**config.mk**
```make
export PLATFORM = ihp-sg13g2
export DESIGN_NAME = usr_lock_regbank
export DESIGN_NICKNAME = d
export VERILOG_FILES = /design/src/rtl/usr_lock_pkg.sv /design/src/rtl/usr_lock_entry.sv /design/src/rtl/usr_lock_regbank.sv
export SDC_FILE = /design/constraint.sdc
export NUM_CORES = 1
export LEC_CHECK = 0
export BUFFER_PORTS_ARGS = -buffer_cell sg13g2_buf_4
export CAP_MARGIN = 15
export CORE_ASPECT_RATIO = 1.75
export CORE_MARGIN = 22
export CORE_UTILIZATION = 55
export CTS_BUF_LIST = sg13g2_buf_16
export CTS_CLUSTER_DIAMETER = 40
export CTS_CLUSTER_SIZE = 7
export DETAILED_ROUTE_END_ITERATION = 10
export GPL_TIMING_DRIVEN = 1
export PLACE_DENSITY = 0.9
export REMOVE_ABC_BUFFERS = 1
export SYNTH_ARGS = -nofsm -noshare
export SYNTH_HDL_FRONTEND = slang
export SYNTH_SLANG_ARGS = --single-unit
```
**constraint.sdc**
```tcl
create_clock -name clk -period 1.2 [get_ports clk]
set_input_delay 0 -clock clk [delete_from_list [all_inputs] [get_ports clk]]
set_output_delay 0 -clock clk [all_outputs]
set_load 0.05 [all_outputs]
```
**src/rtl/usr_lock_pkg.sv**
```systemverilog
// Shared types for the user-lock register bank: operation and entry-state encodings.
package usr_lock_pkg;

    typedef enum logic [1:0] {
        OP_READ   = 2'd0,
        OP_WRITE  = 2'd1,
        OP_LOCK   = 2'd2,
        OP_UNLOCK = 2'd3
    } op_e;

    typedef enum logic {
        ST_UNLOCKED = 1'b0,
        ST_LOCKED   = 1'b1
    } state_e;

    function automatic int addr_w(input int n);
        return (n > 1) ? $clog2(n) : 1;
    endfunction

endpackage

```
**src/rtl/usr_lock_entry.sv**
```systemverilog
// One lockable register: data, owner ID and the lock FSM, plus the per-op
// permission decision for a request aimed at this entry.
module usr_lock_entry
    import usr_lock_pkg::*;
#(
    parameter int              DATA_W  = 8,
    parameter int              ID_W    = 2,
    parameter logic [ID_W-1:0] PRIV_ID = ID_W'(2)
) (
    input  logic              clk,
    input  logic              rst_n,
    input  logic              sel,
    input  op_e               op,
    input  logic [ID_W-1:0]   usr_id,
    input  logic [DATA_W-1:0] wdata,
    output logic [DATA_W-1:0] data,
    output logic              locked,
    output logic              allow
);

    state_e            state, state_nx;
    logic [ID_W-1:0]   owner;
    logic              is_owner;
    logic              auth;

    always_ff @(posedge clk or negedge rst_n) begin
        if (!rst_n) begin
            state <= ST_UNLOCKED;
            owner <= '0;
            data  <= '0;
        end else begin
            state <= state_nx;
            if (sel && allow) begin
                if (op == OP_WRITE)
                    data <= wdata;
                if (op == OP_LOCK && state == ST_UNLOCKED)
                    owner <= usr_id;
            end
        end
    end

    always_comb begin
        state_nx = state;
        if (sel && allow) begin
            if (op == OP_LOCK)
                state_nx = ST_LOCKED;
            else if (op == OP_UNLOCK)
                state_nx = ST_UNLOCKED;
        end
    end

    // Privileged ID may access and unlock, but may not re-lock someone else's entry.
    always_comb begin
        locked   = (state == ST_LOCKED);
        is_owner = (usr_id == owner);
        auth     = !locked || is_owner || (usr_id == PRIV_ID);
        case (op)
            OP_READ:   allow = auth;
            OP_WRITE:  allow = auth;
            OP_LOCK:   allow = !locked || is_owner;
            OP_UNLOCK: allow = auth;
            default:   allow = 1'b0;
        endcase
    end

endmodule

```
**src/rtl/usr_lock_regbank.sv**
```systemverilog
// Bank of user-owned lockable registers with denial counting.
// Optional USR_LOCK_AUDIT_EN adds capture ports for the most recent denied request.
module usr_lock_regbank
    import usr_lock_pkg::*;
#(
    parameter int              DATA_W   = 8,
    parameter int              NUM_REGS = 4,
    parameter int              ID_W     = 2,
    parameter logic [ID_W-1:0] PRIV_ID  = ID_W'(2),
    parameter int              CNT_W    = 8,
    localparam int             ADDR_W   = addr_w(NUM_REGS)
) (
    input  logic                clk,
    input  logic                rst_n,
    input  logic                req_valid,
    input  logic [1:0]          req_op,
    input  logic [ADDR_W-1:0]   req_addr,
    input  logic [ID_W-1:0]     req_usr_id,
    input  logic [DATA_W-1:0]   req_wdata,
    output logic                rsp_valid,
    output logic [DATA_W-1:0]   rsp_rdata,
    output logic                rsp_denied,
    output logic [NUM_REGS-1:0] lock_status,
    input  logic                viol_clr,
    output logic [CNT_W-1:0]    viol_cnt,
    output logic                viol_sticky
`ifdef USR_LOCK_AUDIT_EN
    ,
    output logic [ID_W-1:0]     audit_usr_id,
    output logic [ADDR_W-1:0]   audit_addr,
    output logic [1:0]          audit_op
`endif
);

    logic [DATA_W-1:0]   ent_data [NUM_REGS];
    logic [NUM_REGS-1:0] ent_allow;
    logic                sel_allow;
    logic [DATA_W-1:0]   sel_data;
    logic                denied;
    logic [CNT_W-1:0]    cnt_base;

    for (genvar i = 0; i < NUM_REGS; i++) begin : g_ent
        usr_lock_entry #(
            .DATA_W  (DATA_W),
            .ID_W    (ID_W),
            .PRIV_ID (PRIV_ID)
        ) u_ent (
            .clk    (clk),
            .rst_n  (rst_n),
            .sel    (req_valid && (req_addr == ADDR_W'(i))),
            .op     (op_e'(req_op)),
            .usr_id (req_usr_id),
            .wdata  (req_wdata),
            .data   (ent_data[i]),
            .locked (lock_status[i]),
            .allow  (ent_allow[i])
        );
    end

    // Out-of-range addresses match no entry, so they fall through as denied.
    always_comb begin
        sel_allow = 1'b0;
        sel_data  = '0;
        for (int unsigned i = 0; i < NUM_REGS; i++) begin
            if (req_addr == ADDR_W'(i)) begin
                sel_allow = ent_allow[i];
                sel_data  = ent_data[i];
            end
        end
        denied   = req_valid && !sel_allow;
        cnt_base = viol_clr ? '0 : viol_cnt;
    end

    always_ff @(posedge clk or negedge rst_n) begin
        if (!rst_n) begin
            rsp_valid   <= 1'b0;
            rsp_rdata   <= '0;
            rsp_denied  <= 1'b0;
            viol_cnt    <= '0;
            viol_sticky <= 1'b0;
        end else begin
            rsp_valid   <= req_valid;
            rsp_denied  <= denied;
            rsp_rdata   <= (req_valid && sel_allow && op_e'(req_op) == OP_READ) ? sel_data : '0;
            viol_sticky <= (viol_sticky && !viol_clr) || denied;
            if (denied)
                viol_cnt <= (cnt_base == '1) ? cnt_base : cnt_base + CNT_W'(1);
            else
                viol_cnt <= cnt_base;
        end
    end

`ifdef USR_LOCK_AUDIT_EN
    always_ff @(posedge clk or negedge rst_n) begin
        if (!rst_n) begin
            audit_usr_id <= '0;
            audit_addr   <= '0;
            audit_op     <= '0;
        end else if (denied) begin
            audit_usr_id <= req_usr_id;
            audit_addr   <= req_addr;
            audit_op     <= req_op;
        end else if (viol_clr) begin
            audit_usr_id <= '0;
            audit_addr   <= '0;
            audit_op     <= '0;
        end
    end
`endif

endmodule
```
**ihp-sg13g2_excerpts/config.mk**
```make
# Some lines of ihp-sg13g2/config.mk
# A value set with ?= is a default, which the design's own settings replace.
export DONT_USE_CELLS += \
sg13g2_lgcp_1 \
sg13g2_sighold \
sg13g2_slgcp_1 \
sg13g2_dfrbp_2
export IO_PLACER_V ?= Metal2
export IO_PLACER_H ?= Metal3
export MIN_ROUTING_LAYER    ?= Metal2
export MAX_ROUTING_LAYER    ?= Metal5
```
**ihp-sg13g2_excerpts/tech.lef**
```lef
# Some lines of ihp-sg13g2/lef/sg13g2_tech.lef
LAYER Metal1
  TYPE ROUTING ;
  DIRECTION HORIZONTAL ;
  PITCH 0.42 ;
  WIDTH 0.16 ;
END Metal1
LAYER Metal2
  TYPE ROUTING ;
  DIRECTION VERTICAL ;
  PITCH 0.48 ;
  WIDTH 0.20 ;
END Metal2
LAYER Metal3
  TYPE ROUTING ;
  DIRECTION HORIZONTAL ;
  PITCH 0.42 ;
  WIDTH 0.20 ;
END Metal3
LAYER Metal4
  TYPE ROUTING ;
  DIRECTION VERTICAL ;
  PITCH 0.48 ;
  WIDTH 0.20 ;
END Metal4
LAYER Metal5
  TYPE ROUTING ;
  DIRECTION HORIZONTAL ;
  PITCH 0.42 ;
  WIDTH 0.20 ;
END Metal5
# Some lines of ihp-sg13g2/lef/sg13g2_stdcell.lef
SITE CoreSite
  CLASS CORE ;
  SIZE 0.48 BY 3.78 ;
END CoreSite
```
**ihp-sg13g2_excerpts/setRC.tcl**
```tcl
# Some lines of ihp-sg13g2/setRC.tcl
# kohm/um and pF/um, for estimates until the routed wires are extracted.
set_layer_rc -layer Metal2 -resistance 2.53519E-03 -capacitance 1.69121E-04
set_layer_rc -layer Metal3 -resistance 1.54329E-03 -capacitance 1.82832E-04
set_layer_rc -layer Metal4 -resistance 6.31424E-04 -capacitance 1.66454E-04
set_layer_rc -layer Metal5 -resistance 6.84051E-04 -capacitance 8.57431E-05
set_wire_rc -signal -resistance 2.07259E-03 -capacitance 1.73072E-04
set_wire_rc -clock -resistance 2.48603E-03 -capacitance 1.44812E-04
```
**ihp-sg13g2_excerpts/cells.lib**
```liberty
/* Excerpt of the cell library that the flow read, with its values unchanged. It holds, for a
   selection of cell families, the type with the most total area after synthesis (run 1). Some cells
   of the worst setup path after synthesis (run 1) are included. Some of that path's arcs have their
   delay table, with only the index points near the path's slews and loads. Of an arc's conditions,
   only those that set its delay on the path are kept. Other cells, attributes and tables are
   omitted. */
/* ihp-sg13g2/lib/sg13g2_stdcell_typ_1p20V_25C.lib */
library (sg13g2_stdcell_typ_1p20V_25C) {
  delay_model : table_lookup;
  capacitive_load_unit (1,pf);
  leakage_power_unit : "1pW";
  time_unit : "1ns";
  voltage_unit : "1V";
  nom_temperature : 25;
  nom_voltage : 1.2;
  operating_conditions (sg13g2_stdcell_typ_1p20V_25C) {
    process : 1;
    temperature : 25;
    voltage : 1.2;
  }
  lu_table_template (TIMING_DELAY_7x7ds1) {
    variable_1 : input_net_transition;
    variable_2 : total_output_net_capacitance;
  }
  cell (sg13g2_a221oi_1) {
    area : 14.5152;
    pin (Y) {
      direction : "output";
      function : "!((A1*A2)+(B1*B2)+C1)";
      max_capacitance : 0.3;
      timing () {
        related_pin : "A2";
        timing_sense : negative_unate;
        timing_type : combinational;
        when : "(A1 * B1 * !B2 * !C1)";
        cell_rise (TIMING_DELAY_7x7ds1) {
          index_1 ("0.0186, 0.0966");
          index_2 ("0.001, 0.0234, 0.039");
          values ( \
            "0.118621, 0.318279, 0.455509", \
            "0.148888, 0.349803, 0.48724" \
          );
        }
      }
    }
    pin (A1) {
      direction : "input";
      capacitance : 0.00296655;
    }
    pin (A2) {
      direction : "input";
      capacitance : 0.00300247;
    }
    pin (B1) {
      direction : "input";
      capacitance : 0.00292453;
    }
    pin (B2) {
      direction : "input";
      capacitance : 0.00302059;
    }
    pin (C1) {
      direction : "input";
      capacitance : 0.0028559;
    }
  }
  cell (sg13g2_and2_1) {
    area : 9.072;
    pin (X) {
      direction : "output";
      function : "(A*B)";
      max_capacitance : 0.3;
      timing () {
        related_pin : "B";
        timing_sense : positive_unate;
        timing_type : combinational;
        cell_fall (TIMING_DELAY_7x7ds1) {
          index_1 ("0.0186, 0.0966, 0.174, 0.3294");
          index_2 ("0.001, 0.0234");
          values ( \
            "0.0614448, 0.117965", \
            "0.0973659, 0.155017", \
            "0.120862, 0.179861", \
            "0.154212, 0.216689" \
          );
        }
      }
    }
    pin (A) {
      direction : "input";
      capacitance : 0.00254256;
    }
    pin (B) {
      direction : "input";
      capacitance : 0.00253612;
    }
  }
  cell (sg13g2_dfrbpq_1) {
    area : 48.9888;
    cell_leakage_power : 510.516;
    pin (Q) {
      direction : "output";
      function : "IQ";
      max_capacitance : 0.3;
      timing () {
        related_pin : "CLK";
        timing_sense : non_unate;
        timing_type : rising_edge;
        cell_rise (TIMING_DELAY_7x7ds1) {
          index_1 ("0.0186, 0.0966, 0.174");
          index_2 ("0.039, 0.0648");
          values ( \
            "0.264872, 0.336742", \
            "0.303134, 0.374646", \
            "0.328671, 0.400172" \
          );
        }
      }
    }
    pin (CLK) {
      direction : "input";
      capacitance : 0.00276968;
    }
    pin (D) {
      direction : "input";
      capacitance : 0.00141962;
    }
    pin (RESET_B) {
      direction : "input";
      capacitance : 0.00508666;
    }
    ff (IQ,IQN) {
      clear : "RESET_B'";
      clocked_on : "CLK";
      next_state : "D";
    }
  }
  cell (sg13g2_mux2_1) {
    area : 18.144;
    cell_leakage_power : 246.339;
    pin (X) {
      direction : "output";
      function : "(!S*A0)+(S*A1)";
      max_capacitance : 0.3;
    }
    pin (A0) {
      direction : "input";
      capacitance : 0.00278055;
    }
    pin (A1) {
      direction : "input";
      capacitance : 0.00288461;
    }
    pin (S) {
      direction : "input";
      capacitance : 0.00505031;
    }
  }
  cell (sg13g2_nand2_1) {
    area : 7.2576;
    pin (Y) {
      direction : "output";
      function : "!(A*B)";
      max_capacitance : 0.3;
      timing () {
        related_pin : "A";
        timing_sense : negative_unate;
        timing_type : combinational;
        cell_fall (TIMING_DELAY_7x7ds1) {
          index_1 ("0.0966, 0.174, 0.3294");
          index_2 ("0.001, 0.0234");
          values ( \
            "0.0529312, 0.165599", \
            "0.0657727, 0.201198", \
            "0.083334, 0.257155" \
          );
        }
      }
    }
    pin (A) {
      direction : "input";
      capacitance : 0.00288593;
    }
    pin (B) {
      direction : "input";
      capacitance : 0.00297812;
    }
  }
  cell (sg13g2_nand4_1) {
    area : 10.8864;
    pin (Y) {
      direction : "output";
      function : "!(A*B*C*D)";
      max_capacitance : 0.3;
      timing () {
        related_pin : "D";
        timing_sense : negative_unate;
        timing_type : combinational;
        cell_fall (TIMING_DELAY_7x7ds1) {
          index_1 ("0.0186, 0.0966, 0.174");
          index_2 ("0.001, 0.0234");
          values ( \
            "0.0829563, 0.26089", \
            "0.108794, 0.289985", \
            "0.1265, 0.313436" \
          );
        }
      }
    }
    pin (A) {
      direction : "input";
      capacitance : 0.00287103;
    }
    pin (B) {
      direction : "input";
      capacitance : 0.00301034;
    }
    pin (C) {
      direction : "input";
      capacitance : 0.00302907;
    }
    pin (D) {
      direction : "input";
      capacitance : 0.00299934;
    }
  }
  cell (sg13g2_nor4_2) {
    area : 21.7728;
    pin (Y) {
      direction : "output";
      function : "!(A+B+C+D)";
      max_capacitance : 0.6;
      timing () {
        related_pin : "D";
        timing_sense : negative_unate;
        timing_type : combinational;
        cell_rise (TIMING_DELAY_7x7ds1) {
          index_1 ("0.0186, 0.0966, 0.174");
          index_2 ("0.001, 0.0468");
          values ( \
            "0.0622659, 0.339914", \
            "0.0865372, 0.365531", \
            "0.10441, 0.392836" \
          );
        }
      }
    }
    pin (A) {
      direction : "input";
      capacitance : 0.00575888;
    }
    pin (B) {
      direction : "input";
      capacitance : 0.00571716;
    }
    pin (C) {
      direction : "input";
      capacitance : 0.00567206;
    }
    pin (D) {
      direction : "input";
      capacitance : 0.00553397;
    }
  }
  cell (sg13g2_o21ai_1) {
    area : 9.072;
    cell_leakage_power : 126.64;
    pin (Y) {
      direction : "output";
      function : "!((A1+A2)*B1)";
      max_capacitance : 0.3;
    }
    pin (A1) {
      direction : "input";
      capacitance : 0.00337155;
    }
    pin (A2) {
      direction : "input";
      capacitance : 0.0033406;
    }
    pin (B1) {
      direction : "input";
      capacitance : 0.00320963;
    }
  }
}
```
-- After elaboration in Yosys (flattened, before gate mapping)
Cells that the tools add are included.
Widths: inputs -> output; s select.
- bits in registers: 63
- output and inout port bits: 23
- word-level logic and storage cells: 99
- add/sub/neg operators: 1
- equal/unequal tests: 12
- mux-type cells: 18
- bitwise operators: 4
- reduce and logical (&&, ||, !) cells: 47
- operators by type and width (cell ; number):
    $mux 8 ; 8
    $reduce_and 2->1 ; 12
    $logic_and 1x1->1 ; 16
    $eq 2x2->1 const B ; 5
    $logic_or 1x1->1 ; 9
    $add 8x1->8 const B ; 1
    $eq 2x2->1 ; 4
    $eq 8x8->1 const B ; 1
    $pmux 1 s2 ; 4
    $logic_not 1->1 ; 6
    $mux 1 ; 6
    $eq 2x1->1 const B ; 2
    $logic_not 2->1 ; 2
    $not 1->1 ; 4
    $reduce_or 3->1 ; 1
    $reduce_bool 2->1 ; 1

-- Logic depth before layout (Yosys ltp)
Gate-level depths: netlist (run 1).
- word-level depth: 11
- gate-level depth with buffers: 7
- gate-level depth less buffers: 5

-- Modules after synthesis
A second synthesis (run 1) with hierarchy kept.
- cell total of the unflattened synthesis: 236
- area total of the unflattened synthesis: 5397.8 µm²
- modules (own cells, without submodules) (module ; times used ; cells each ; area each (µm²)):
    usr_lock_entry ; 4 ; 36 ; 881.8
    usr_lock_regbank ; 1 ; 92 ; 1870.6

-- Worst setup path before layout (run 1)
No wires, ideal clock.
- kind: reg-to-reg
- from: reg viol_cnt[1]
- to: reg viol_cnt[2]
- library setup time: 0.138 ns
- arrival time: 1.048 ns
- required time: 1.062 ns
- path slack: 0.014 ns
- stages on the path, launching flop included: 6
- path buffers: 0
- period minus slack after synthesis: 1.186 ns
- path through: dfrbpq_1 nand2_1 nor4_2 nand4_1 and2_1 a221oi_1
- word-level cells in the longest chain between the ends: 4
- elaborated cells between the ends (all ways): 5
- classes of those cells: add/sub (1); eq/ne (1); mux (3)
- ends and longest elaborated chain (element ; RTL line ; text):
    start, declared ; usr_lock_regbank.sv:25 ; output logic [CNT_W-1:0] viol_cnt,
    start signal, assigned ; usr_lock_regbank.sv:87 ; viol_cnt <= (cnt_base == '1) ? cnt_base : cnt_base + CNT_W'(1);
    start signal, assigned ; usr_lock_regbank.sv:89 ; viol_cnt <= cnt_base;
    $mux 8 * ; usr_lock_regbank.sv:71 ; cnt_base = viol_clr ? '0 : viol_cnt;
    $add 8x1->8 / $eq 8x8->1 (equally long branches) ; usr_lock_regbank.sv:87 ;
    $mux 8 * ; usr_lock_regbank.sv:87 ;
    $mux 8 * ; usr_lock_regbank.sv:86 ; if (denied)
Every way passes the cells marked *; elsewhere a longest branch is shown, timed or not.
A chain may end at the register's enable or synchronous reset.

-- Worst setup path after layout (run 1)
- from: reg g_ent[1].u_ent.owner[0]
- to: reg viol_cnt[6]
- word-level cells in the longest chain between the ends: 10
- ends and longest elaborated chain (element ; RTL line ; text):
    start, declared ; usr_lock_entry.sv:22 ; logic [ID_W-1:0] owner;
    start signal, assigned ; usr_lock_entry.sv:37 ; owner <= usr_id;
    $eq 2x2->1 * ; usr_lock_entry.sv:55 ; is_owner = (usr_id == owner);
    $logic_or 1x1->1 * ; usr_lock_entry.sv:56, usr_lock_entry.sv:60 ;
    $logic_or 1x1->1 ; usr_lock_entry.sv:56 ; auth = !locked || is_owner || (usr_id == PRIV_ID);
    $pmux 1 s2 * ; usr_lock_entry.sv:57 ; case (op)
    $mux 1 * (3 in series) ; usr_lock_regbank.sv:65 ; if (req_addr == ADDR_W'(i)) begin
    $logic_not 1->1 * ; usr_lock_regbank.sv:70 ; denied = req_valid && !sel_allow;
    $logic_and 1x1->1 * ; usr_lock_regbank.sv:70 ;
    $mux 8 * ; usr_lock_regbank.sv:86 ;
Marked as above.

-- Use of the excerpt's cells after synthesis (run 1)
- cells by type (cell type ; number ; area (µm²)):
    dfrbpq_1 ; 63 ; 3086.3
    mux2_1 ; 46 ; 834.6
    o21ai_1 ; 17 ; 154.2
    nand2_1 ; 12 ; 87.1
    and2_1 ; 9 ; 81.6
    a221oi_1 ; 4 ; 58.1
    nor4_2 ; 1 ; 21.8
    nand4_1 ; 1 ; 10.9
    other types (22) ; 101 ; 1366.1
    all cells ; 254 ; 5700.7

-- Slew, load and delay along the worst setup path after synthesis (run 1)
No wires, ideal clock.
- kind: reg-to-reg
- clock arrival at the launching flip-flop: 0.0000 ns
- arc by arc (cell type ; arc ; edge in and out ; input slew (ns) ; load (pF) ; arc delay (ns)):
    dfrbpq_1 ; CLK->Q ; rise->rise ; 0.0000 ; 0.0609 ; 0.3169
    nand2_1 ; A->Y ; rise->fall ; 0.2535 ; 0.0112 ; 0.1456
    nor4_2 ; D->Y ; fall->rise ; 0.1138 ; 0.0119 ; 0.1573
    nand4_1 ; D->Y ; rise->fall ; 0.1682 ; 0.0079 ; 0.1824
    and2_1 ; B->X ; fall->fall ; 0.1578 ; 0.0030 ; 0.1211
    a221oi_1 ; A2->Y ; fall->rise ; 0.0252 ; 0.0014 ; 0.1248
- arrival time: 1.0480 ns
- required time: 1.0618 ns
- path slack: 0.0137 ns

==> results of run 1 <==
==> cells in the mapped netlist (2+ instances only) <==
library cell and count:
a21o_1 2, a21oi_1 4, a21oi_2 5, a221oi_1 4
a22oi_1 5, and2_1 9, buf_1 5, buf_16 2
buf_2 4, buf_4 3, dfrbpq_1 63, inv_1 9
mux2_1 46, mux4_1 9, nand2_1 12, nand2_2 2
nand2b_1 6, nand3_1 4, nor2_1 2, nor2b_1 13
nor3_1 6, o21ai_1 17, xnor2_1 8, xor2_1 8
==> registers in the layout, summed over array words and instances, names as in the netlist <==
register,flops
g_ent.u_ent.data,32
rsp_valid,1
viol_sticky,1
rsp_denied,1
rsp_rdata,8
viol_cnt,8
g_ent.u_ent.locked,4
g_ent.u_ent.owner,8
==> metal layers <==
metal | global-route usage | up-vias | wire length (um)
Metal2 | 0.225 | 1125 | 6830
Metal5 | 0 | - | 2
Metal4 | 0.00134 | 2 | 704
Metal1 | - | 1143 | -
Metal3 | 0.0877 | 107 | 3850
==> power groups by stage <==
| stage | combinational [W] | clock [W] | sequential [W] |
|---|---|---|---|
| 2_1_floorplan | 0.000576 | 0 | 0.00376 |
| 3_3_place_gp | 0.00109 | 0 | 0.00364 |
| 3_5_place_dp | 0.00111 | 0 | 0.00366 |
| 4_1_cts | 0.00116 | 0.00279 | 0.00365 |
| 5_1_grt | 0.00128 | 0.00288 | 0.00371 |
| 6_report | 0.00120 | 0.00278 | 0.00368 |
==> path summary, 6_finish.rpt <==
path                                    startpoint                endpoint  depth (start not counted)
hold / removal                           req_op[1]   g_ent[1].u_ent.locked                          3
hold reg to reg                        viol_sticky             viol_sticky                          2
setup reg to reg           g_ent[1].u_ent.owner[0]             viol_cnt[6]                          6
min in group asynchronous                    rst_n  g_ent[2].u_ent.data[5]                          2
max in group asynchronous                    rst_n  g_ent[2].u_ent.data[7]                          4
setup / recovery           g_ent[1].u_ent.owner[0]             viol_cnt[6]                          6
==> kinds of logic after synthesis <==
kind of cell,Yosys count
DFF,63
and+or+nand+nor,60
muxes,55
AOI/OAI and AO/OA,37
buffers and inverters,23
xor gates and xnor gates,16
==> final cells by class <==
class | instances | area, um2 | area share
Clock buffer | 17 | 771 | 0.103
Timing Repair Buffer | 88 | 1150 | 0.154
Sequential cell | 63 | 3100 | 0.416
Inverter | 9 | 49.0 | 0.00657
Clock inverter | 1 | 5.44 | 0.000730
Multi-Input combinational cell | 168 | 2380 | 0.319
==> critical path, cell delays in order (launching register included) <==
cell and delay, ns:
dfrbpq_1 0.22, xor2_1 0.17, buf_1 0.10, o21ai_1 0.08, a21o_1 0.16, a21oi_1 0.14
mux2_1 0.19
==> placed cells by master (no fill, tap or decap), types with 7 or more instances in the layout <==
cell and n:
a21oi_2 7, dfrbpq_1 56, and2_1 8, buf_4 42, mux2_1 46, dlygate4sd3_1 13
xor2_1 8, buf_1 25, xnor2_1 8, nand2_1 10, inv_1 10, mux4_1 9
dfrbpq_2 7, buf_16 17, nor2b_1 13, o21ai_1 17
==> repair_timing <==
action	4_1_cts	5_1_grt
gates resized for setup	0	15
endpoints found under the setup margin	0	28
endpoints found under the hold margin	35	2
hold buffers	11	2
setup buffers	0	9
==> stage by stage <==
step	hold WS [ns]	instances	worst slack, ns	TNS (ns)	total power, W
detailed placement	0.123	306	0.0393	0	0.00478
global placement	0.123	306	0.0643	0	0.00473
global route	0.0386	346	-0.0296	-0.0439	0.00787
finish	0.0655	346	0.0187	0	0.00766
CTS	0.0199	335	0.0141	0	0.00760
floorplan	0.0322	240	0.0137	0	0.00434
==> impl_metrics.json, run 1 <==
{
  "worstSetupStartpointType": "flip-flop",
  "setup_viol": 0,
  "grtUsageTotal": 0.0740,
  "io_pins": 41,
  "drv_fanout": 1,
  "drive_above_1_share": 0.257,
  "fin_crit_sh": 0.984,
  "grt_pass1_vias": 2309,
  "cts_made_buffers": 17,
  "antenna_cells": 0,
  "finalHoldViolations": 0,
  "tritoncts": "done",
  "syn_to_final_growth_pct": 30.7,
  "power.internal_w": 0.00611,
  "power.switching_w": 0.00155,
  "drc_errors": 0,
  "clock_sinks": 63,
  "synthDistinctLibCells": 30,
  "violations": "max-fanout violations",
  "insertion_delay_ns": 0.22,
  "worst_pin_slew_ns": 0.367,
  "muxShareOfSynthArea": 0.207,
  "status": "finished, violations left",
  "synth_area_mm2": 0.00570,
  "core_region_area_mm2": 0.0102,
  "synth_compound_area_frac": 0.0703,
  "power_density_mw_per_mm2": 1030,
  "tapCellCount": 0,
  "swShare": 0.202,
  "p_seq_frac": 0.480,
  "grt_max_degree": 17,
  "cap_violations": 0,
  "cts_buffer_depth": 2,
  "peakVddDrop_mv": 10.0,
  "synth_top_area_cell": "dfrbpq_1",
  "grt_overflow": 0,
  "grt_pass1_wl_mm": 16.5,
  "dpl.hpwl_mm": 7.60,
  "synth_comb_area_leader": "multiplexers",
  "yosys.area_share.simple": 0.0961,
  "die_h_um": 179,
  "fmax_mhz": 846,
  "dpl-instance-area_mm2": 0.00633,
  "cts-root-buf": "buf_16",
  "vias": 2377,
  "ctsHtreeMaxLevel": 4,
  "end_kind": "flip-flop",
  "ant_nets": 0,
  "synthXorXnorAreaFrac": 0.0407,
  "ys_seq_elements": 63,
  "rsz0062_at_grt": "yes",
  "row_count": 35,
  "critical_path_class": "flip-flop to flip-flop",
  "synth.area.top_cells": "dfrbpq_1, mux2_1, mux4_1, o21ai_1, nor2b_1",
  "dieArea_mm2": 0.0216,
  "comb_power_share": 0.157,
  "wl_per_cell_um": 32.9,
  "cp.required_ns": 1.30,
  "synth.top_cell.area_share": 0.541,
  "syn_avg_cell_area_um2": 22.4,
  "firstDrtPassIters": 4,
  "drt_iter0_drc": 206,
  "cts.clk_slew.worst_paths_ns": 0.02,
  "fin_crit_ns": 1.18,
  "hp-class": "input port to flip-flop",
  "fillCellCount": 389,
  "synth_flop_cell": "dfrbpq_1",
  "place_congestion": 0.482,
  "maxSlewHeadroom": 0.854,
  "nNetsFinal": 365,
  "fin_area_mm2": 0.00745,
  "yosysSeqAreaShare": 0.541,
  "path_max_fanout": 3,
  "utilization": 0.733,
  "critPathArrivalTime_ns": 1.28,
  "initial_core_util": 0.561,
  "synthCells": 254,
  "p_leak_nw": 248,
  "portBuffers": 40,
  "worst_clock_skew_ns": 0.0158,
  "clkPwrFrac": 0.363,
  "antenna_found_initial": 0,
  "maxSlewViolCount": 0,
  "r2r_slack_ns": 0.02,
  "post_drt_via_cell_ratio": 6.87,
  "yosysWarnings": 1,
  "drt_wl_total_mm": 11.4,
  "die_w_um": 121
}
(Power assumes the default switching activity.)
==> run 2: changes to the inputs <==
PLACE_DENSITY = 0.78   (was 0.9)
==> run 2 against run 1 <==
Compared with the run above:
- the flow still finishes with violations (max-fanout violations)
- sequential share of layout area is 0.29 points higher
- utilization is 0.71 points lower
- worst hold slack worse by 0.029 ns
- die area stayed put
- sequential power is 1% lower
- clock skew is 0.0078 ns lower
- wire length is 7.8% lower
- clock power hardly changed
- maximum frequency is 1.8% higher
==> impl_metrics.json, run 2 (synthesized netlist as in run 1, its figures left out) <==
{
  "fin_crit_sh": 0.967,
  "final_common_cell": "dfrbpq_1",
  "portBuffers": 40,
  "antenna_found_initial": 0,
  "ant_nets": 0,
  "wl_per_cell_um": 30.7,
  "fillCellCount": 395,
  "hold_depth": 2,
  "reg2reg_depth": 6,
  "grt_pass1_wl_mm": 16.3,
  "worst_clock_skew_ns": 0.00806,
  "cp.required_ns": 1.29,
  "die_h_um": 179,
  "comb_power_share": 0.154,
  "cts.clk_slew.worst_paths_ns": 0.02,
  "holdWs_ns": 0.0361,
  "tapCellCount": 0,
  "largest_reg_flops": 32,
  "antenna_cells": 0,
  "cts_made_buffers": 17,
  "dp_cells": 308,
  "grt_pass1_vias": 2301,
  "initial_core_util": 0.561,
  "p_seq_frac": 0.480,
  "layout_common_cells": "dfrbpq_1, mux2_1, buf_4",
  "holdPathEnd": "g_ent[2].u_ent.owner[0]",
  "power_density_mw_per_mm2": 1030,
  "power.switching_w": 0.00148,
  "fmax_mhz": 862,
  "min_from": "req_usr_id[0]",
  "die_w_um": 121,
  "dieArea_mm2": 0.0216,
  "cts-root-buf": "buf_16",
  "p_leak_nw": 250,
  "insertion_delay_ns": 0.21,
  "peakVddDrop_mv": 5.44,
  "drt_wl_total_mm": 10.5,
  "drive_above_1_share": 0.243,
  "swShare": 0.196,
  "r2r-end": "rsp_rdata[1]",
  "r2r_slack_ns": 0.04,
  "drv_fanout": 1,
  "nNetsFinal": 361,
  "hp-class": "input port to flip-flop",
  "grtUsageTotal": 0.0713,
  "drc_errors": 0,
  "firstDrtPassIters": 4,
  "setup_viol": 0,
  "drt_iter0_drc": 136,
  "violations": "max-fanout violations",
  "ctsHtreeMaxLevel": 4,
  "power.internal_w": 0.00610,
  "clkPwrFrac": 0.366,
  "power_w": 0.00758,
  "worst_pin_slew_ns": 0.359,
  "maxSlewViolCount": 0,
  "critical_path_class": "flip-flop to flip-flop",
  "tritoncts": "done",
  "fin_crit_ns": 1.16,
  "path_max_fanout": 7,
  "worstSetupStartpointType": "flip-flop",
  "post_drt_via_cell_ratio": 6.65,
  "place_congestion": 0.494,
  "vias": 2274,
  "grt_overflow": 0,
  "setup_slack_ns": 0.0394,
  "critPathArrivalTime_ns": 1.25,
  "core_region_area_mm2": 0.0102,
  "layoutNonFillerInstCount": 342,
  "grt_max_degree": 17,
  "largest_register": "g_ent.u_ent.data",
  "cts_buffer_depth": 2,
  "dpl.hpwl_mm": 7.53,
  "clock_sinks": 63,
  "status": "finished, violations left",
  "row_count": 35,
  "cap_violations": 0,
  "dp_slack_ns": -0.0594,
  "io_pins": 41,
  "maxSlewHeadroom": 0.857,
  "finalHoldViolations": 0,
  "reg2reg_from": "g_ent[3].u_ent.owner[0]",
  "end_kind": "flip-flop",
  "syn_to_final_growth_pct": 29.4
}
-- run 2: cell count changes in the layout (fill, tap and decap cells not counted), sizes merged --
cell / delta
dlygate4sd3: -3
buf: -1
-- run 2: routing by layer --
| layer | wire length, um | vias to the layer above | track usage |
|---|---|---|---|
| Metal1 | - | 1143 | - |
| Metal5 | 0 | - | 0 |
| Metal3 | 3950 | 87 | 0.0926 |
| Metal4 | 591 | 0 | 0.000896 |
| Metal2 | 5950 | 1044 | 0.207 |
-- run 2: worst max-delay path, cell delays in order (launching register included) --
cell	delay, ns
dfrbpq_2	0.20
xor2_1	0.15
o21ai_1	0.10
mux4_1	0.26
o21ai_1	0.15
buf_4	0.15
nor2b_1	0.04
-- run 2: power by group through the flow --
| stage | clock [W] | sequential, W | combinational, W |
|---|---|---|---|
| final | 0.00277 | 0.00364 | 0.00117 |
| after floorplan | 0 | 0.00376 | 0.000576 |
| after CTS | 0.00280 | 0.00364 | 0.00116 |
| after global routing | 0.00287 | 0.00367 | 0.00126 |
| after global placement | 0 | 0.00363 | 0.00110 |
| after detailed placement | 0 | 0.00365 | 0.00112 |
-- run 2: worst max-delay path by stage --
stage | from | end | slack (ns) | depth (start not counted)
final | g_ent[3].u_ent.owner[0] | rsp_rdata[1] | 0.04 | 6
after global routing | g_ent[3].u_ent.owner[0] | rsp_rdata[0] | -0.02 | 6
after CTS | g_ent[3].u_ent.owner[0] | rsp_rdata[6] | 0.002 | 6
after detailed placement | viol_cnt[1] | viol_cnt[2] | -0.06 | 5
after global placement | viol_cnt[1] | viol_cnt[2] | -0.04 | 5
after floorplan | viol_cnt[1] | viol_cnt[2] | 0.01 | 5
-- run 2: stage by stage --
| stage | utilization | setup TNS, ns | instance area (um2) |
|---|---|---|---|
| after floorplan | - | 0 | 5490 |
| after global placement | 0.627 | -0.0433 | 6370 |
| after detailed placement | 0.627 | -0.175 | 6370 |
| after CTS | 0.722 | 0 | 7330 |
| after global routing | 0.726 | -0.118 | 7380 |
| final | 0.726 | 0 | 7380 |
-- run 2: cell type report --
| cell class | instances | area (um2) | share of cell area |
|---|---|---|---|
| multi-input combinational | 168 | 2380 | 0.322 |
| sequential | 63 | 3090 | 0.419 |
| clock buffer | 17 | 771 | 0.104 |
| inverter | 9 | 49.0 | 0.00664 |
| timing repair buffer | 84 | 1090 | 0.148 |
| clock inverter | 1 | 5.44 | 0.000738 |
-- run 2: what timing repair did --
item / CTS / global route
hold endpoints to repair: 29 / 0
cloned: 0 / 0
endpoints found under the setup margin: 9 / 16
hold buffers: 10 / 0
resized for setup: 0 / 7
pin swaps: 2 / 5
setup buffers: 3 / 4
==> run 3: changes to the inputs <==
CTS_BUF_LIST = sg13g2_buf_4 sg13g2_buf_8   (was sg13g2_buf_16)
==> run 3 against run 2 <==
Compared with the run above:
- the flow still finishes with violations (max-fanout violations)
- worst setup slack improved by 0.0026 ns
- cell count rose by 2.3%
- global-route usage fell by 0.10 points
- non-clock buffer count rose by 8
- largest cell class unchanged
- largest power group unchanged
- combinational power barely moved
- sequential share of layout area rose by 1.7 points
==> impl_metrics.json, run 3 (synthesized netlist as in run 1, its figures left out) <==
{
  "status": "finished, violations left",
  "violations": "max-fanout violations",
  "core_region_area_mm2": 0.0102,
  "maxSlewHeadroom": 0.860,
  "power_density_mw_per_mm2": 899,
  "cts_made_buffers": 17,
  "ant_nets": 0,
  "syn_to_final_growth_pct": 24.6,
  "fillCellCount": 438,
  "grtUsageTotal": 0.0703,
  "drv_fanout": 1,
  "cp.depth": 6,
  "die_h_um": 179,
  "cp_slowest_stage_delay_ns": 0.21,
  "layout_common_cells": "dfrbpq_1, mux2_1, buf_4",
  "antenna_found_initial": 0,
  "p_leak_nw": 252,
  "dp_cells": 308,
  "setup_slack_ns": 0.0419,
  "path_max_fanout": 3,
  "multi_input_area_mm2": 0.00237,
  "cts_buffer_depth": 2,
  "dieArea_mm2": 0.0216,
  "dpl.hpwl_mm": 7.53,
  "critPathCapture": "viol_cnt[6]",
  "tritoncts": "done",
  "insertion_delay_ns": 0.33,
  "grt_pass1_vias": 2311,
  "finalHoldViolations": 0,
  "die_w_um": 121,
  "critPathArrivalTime_ns": 1.37,
  "layoutNonFillerInstCount": 350,
  "drive_above_1_share": 0.246,
  "power_w": 0.00639,
  "tapCellCount": 0,
  "utilization": 0.699,
  "wl_per_cell_um": 29.5,
  "grt_pass1_wl_mm": 16.0,
  "worst_pin_slew_ns": 0.351,
  "fmax_mhz": 864,
  "largest_reg_flops": 32,
  "reg2reg_depth": 6,
  "cts-root-buf": "buf_4",
  "drc_errors": 0,
  "io_pins": 41,
  "reg2reg_from": "g_ent[2].u_ent.owner[0]",
  "r2r-end": "viol_cnt[6]",
  "portBuffers": 40,
  "r2r_slack_ns": 0.04,
  "maxSlewViolCount": 0,
  "hp-class": "input port to flip-flop",
  "cts.clk_slew.worst_paths_ns": 0.03,
  "grt_max_degree": 17,
  "clock_sinks": 63,
  "largest_register": "g_ent.u_ent.data",
  "place_congestion": 0.494,
  "fin_crit_sh": 0.965,
  "end_kind": "flip-flop",
  "grt_overflow": 0,
  "initial_core_util": 0.561,
  "setup_viol": 0,
  "cp.required_ns": 1.41,
  "worst_clock_skew_ns": 0.0143,
  "cap_violations": 0,
  "vias": 2239,
  "firstDrtPassIters": 4,
  "nNetsFinal": 369,
  "post_drt_via_cell_ratio": 6.40,
  "crit_family": "compound AO/OA/AOI/OAI gates",
  "fin_crit_ns": 1.16,
  "drt_iter0_drc": 130,
  "slowest_stage": "dfrbpq_1",
  "worstSetupStartpointType": "flip-flop",
  "cp_cell_sequence": "xor2_1 -> buf_1 -> o21ai_1 -> a21o_1 -> a21oi_1 -> mux2_1",
  "peakVddDrop_mv": 7.56,
  "critPathLaunch": "g_ent[2].u_ent.owner[0]",
  "dp_slack_ns": -0.0594,
  "antenna_cells": 0,
  "crit_buf_inv": 1,
  "final_common_cell": "dfrbpq_1",
  "ctsHtreeMaxLevel": 4,
  "seq_area_mm2": 0.00309,
  "critical_path_class": "flip-flop to flip-flop",
  "drt_wl_total_mm": 10.3,
  "holdWs_ns": 0.0401,
  "row_count": 35
}
-- run 3: report_power, final --
part           switching [W]  internal, W  total [W]
logic               0.000553     0.000635    0.00119
clock network       0.000566      0.00100    0.00157
registers           0.000192      0.00344    0.00363
-- run 3: worst min path at each step --
stage | from | to | cells after the start | slack [ns]
floorplan | req_valid | rsp_valid | 0 | 0.03
global placement | req_valid | rsp_valid | 1 | 0.12
detailed placement | req_valid | rsp_valid | 1 | 0.13
CTS | req_addr[1] | g_ent[3].u_ent.owner[1] | 4 | 0.04
global route | req_addr[1] | g_ent[3].u_ent.owner[1] | 4 | 0.04
finish | req_addr[1] | g_ent[3].u_ent.owner[1] | 4 | 0.04
-- run 3: timing repair --
item	4_1_cts	5_1_grt
pin swaps	2	9
hold endpoints to repair	56	0
endpoints found under the setup margin	9	15
gates resized for setup	0	8
setup buffers	4	6
hold buffers	15	0
-- run 3: per-stage QoR --
step | TNS, ns | cell area, um2
floorplan | 0 | 5490
global placement | -0.0433 | 6370
detailed placement | -0.175 | 6370
CTS | 0 | 7040
global route | -0.0125 | 7110
finish | 0 | 7110
-- run 3: metal layers --
metal | share of wire | wire (um) | vias up | GRT usage
Metal1 | - | - | 1158 | -
Metal2 | 0.59 | 6130 | 1041 | 0.200
Metal3 | 0.38 | 3900 | 38 | 0.0940
Metal4 | 0.027 | 278 | 2 | 0.000672
Metal5 | 0.0017 | 18 | - | 0
-- run 3: worst register-to-register path, delay by kind of cell (launching register included) --
| family | cells | stage delay, ns |
|---|---|---|
| flip-flops | 1 | 0.21 |
| buffers and inverters | 1 | 0.10 |
| XOR/XNOR | 1 | 0.14 |
| AO/OA/AOI/OAI | 3 | 0.41 |
| multiplexers | 1 | 0.19 |
-- run 3: area by class of cell --
cell class	instances	area share
Clock buffer	17	0.0552
Inverter	9	0.00689
Clock inverter	1	0.000766
Multi-Input combinational cell	168	0.334
Timing Repair Buffer	92	0.168
Sequential cell	63	0.435
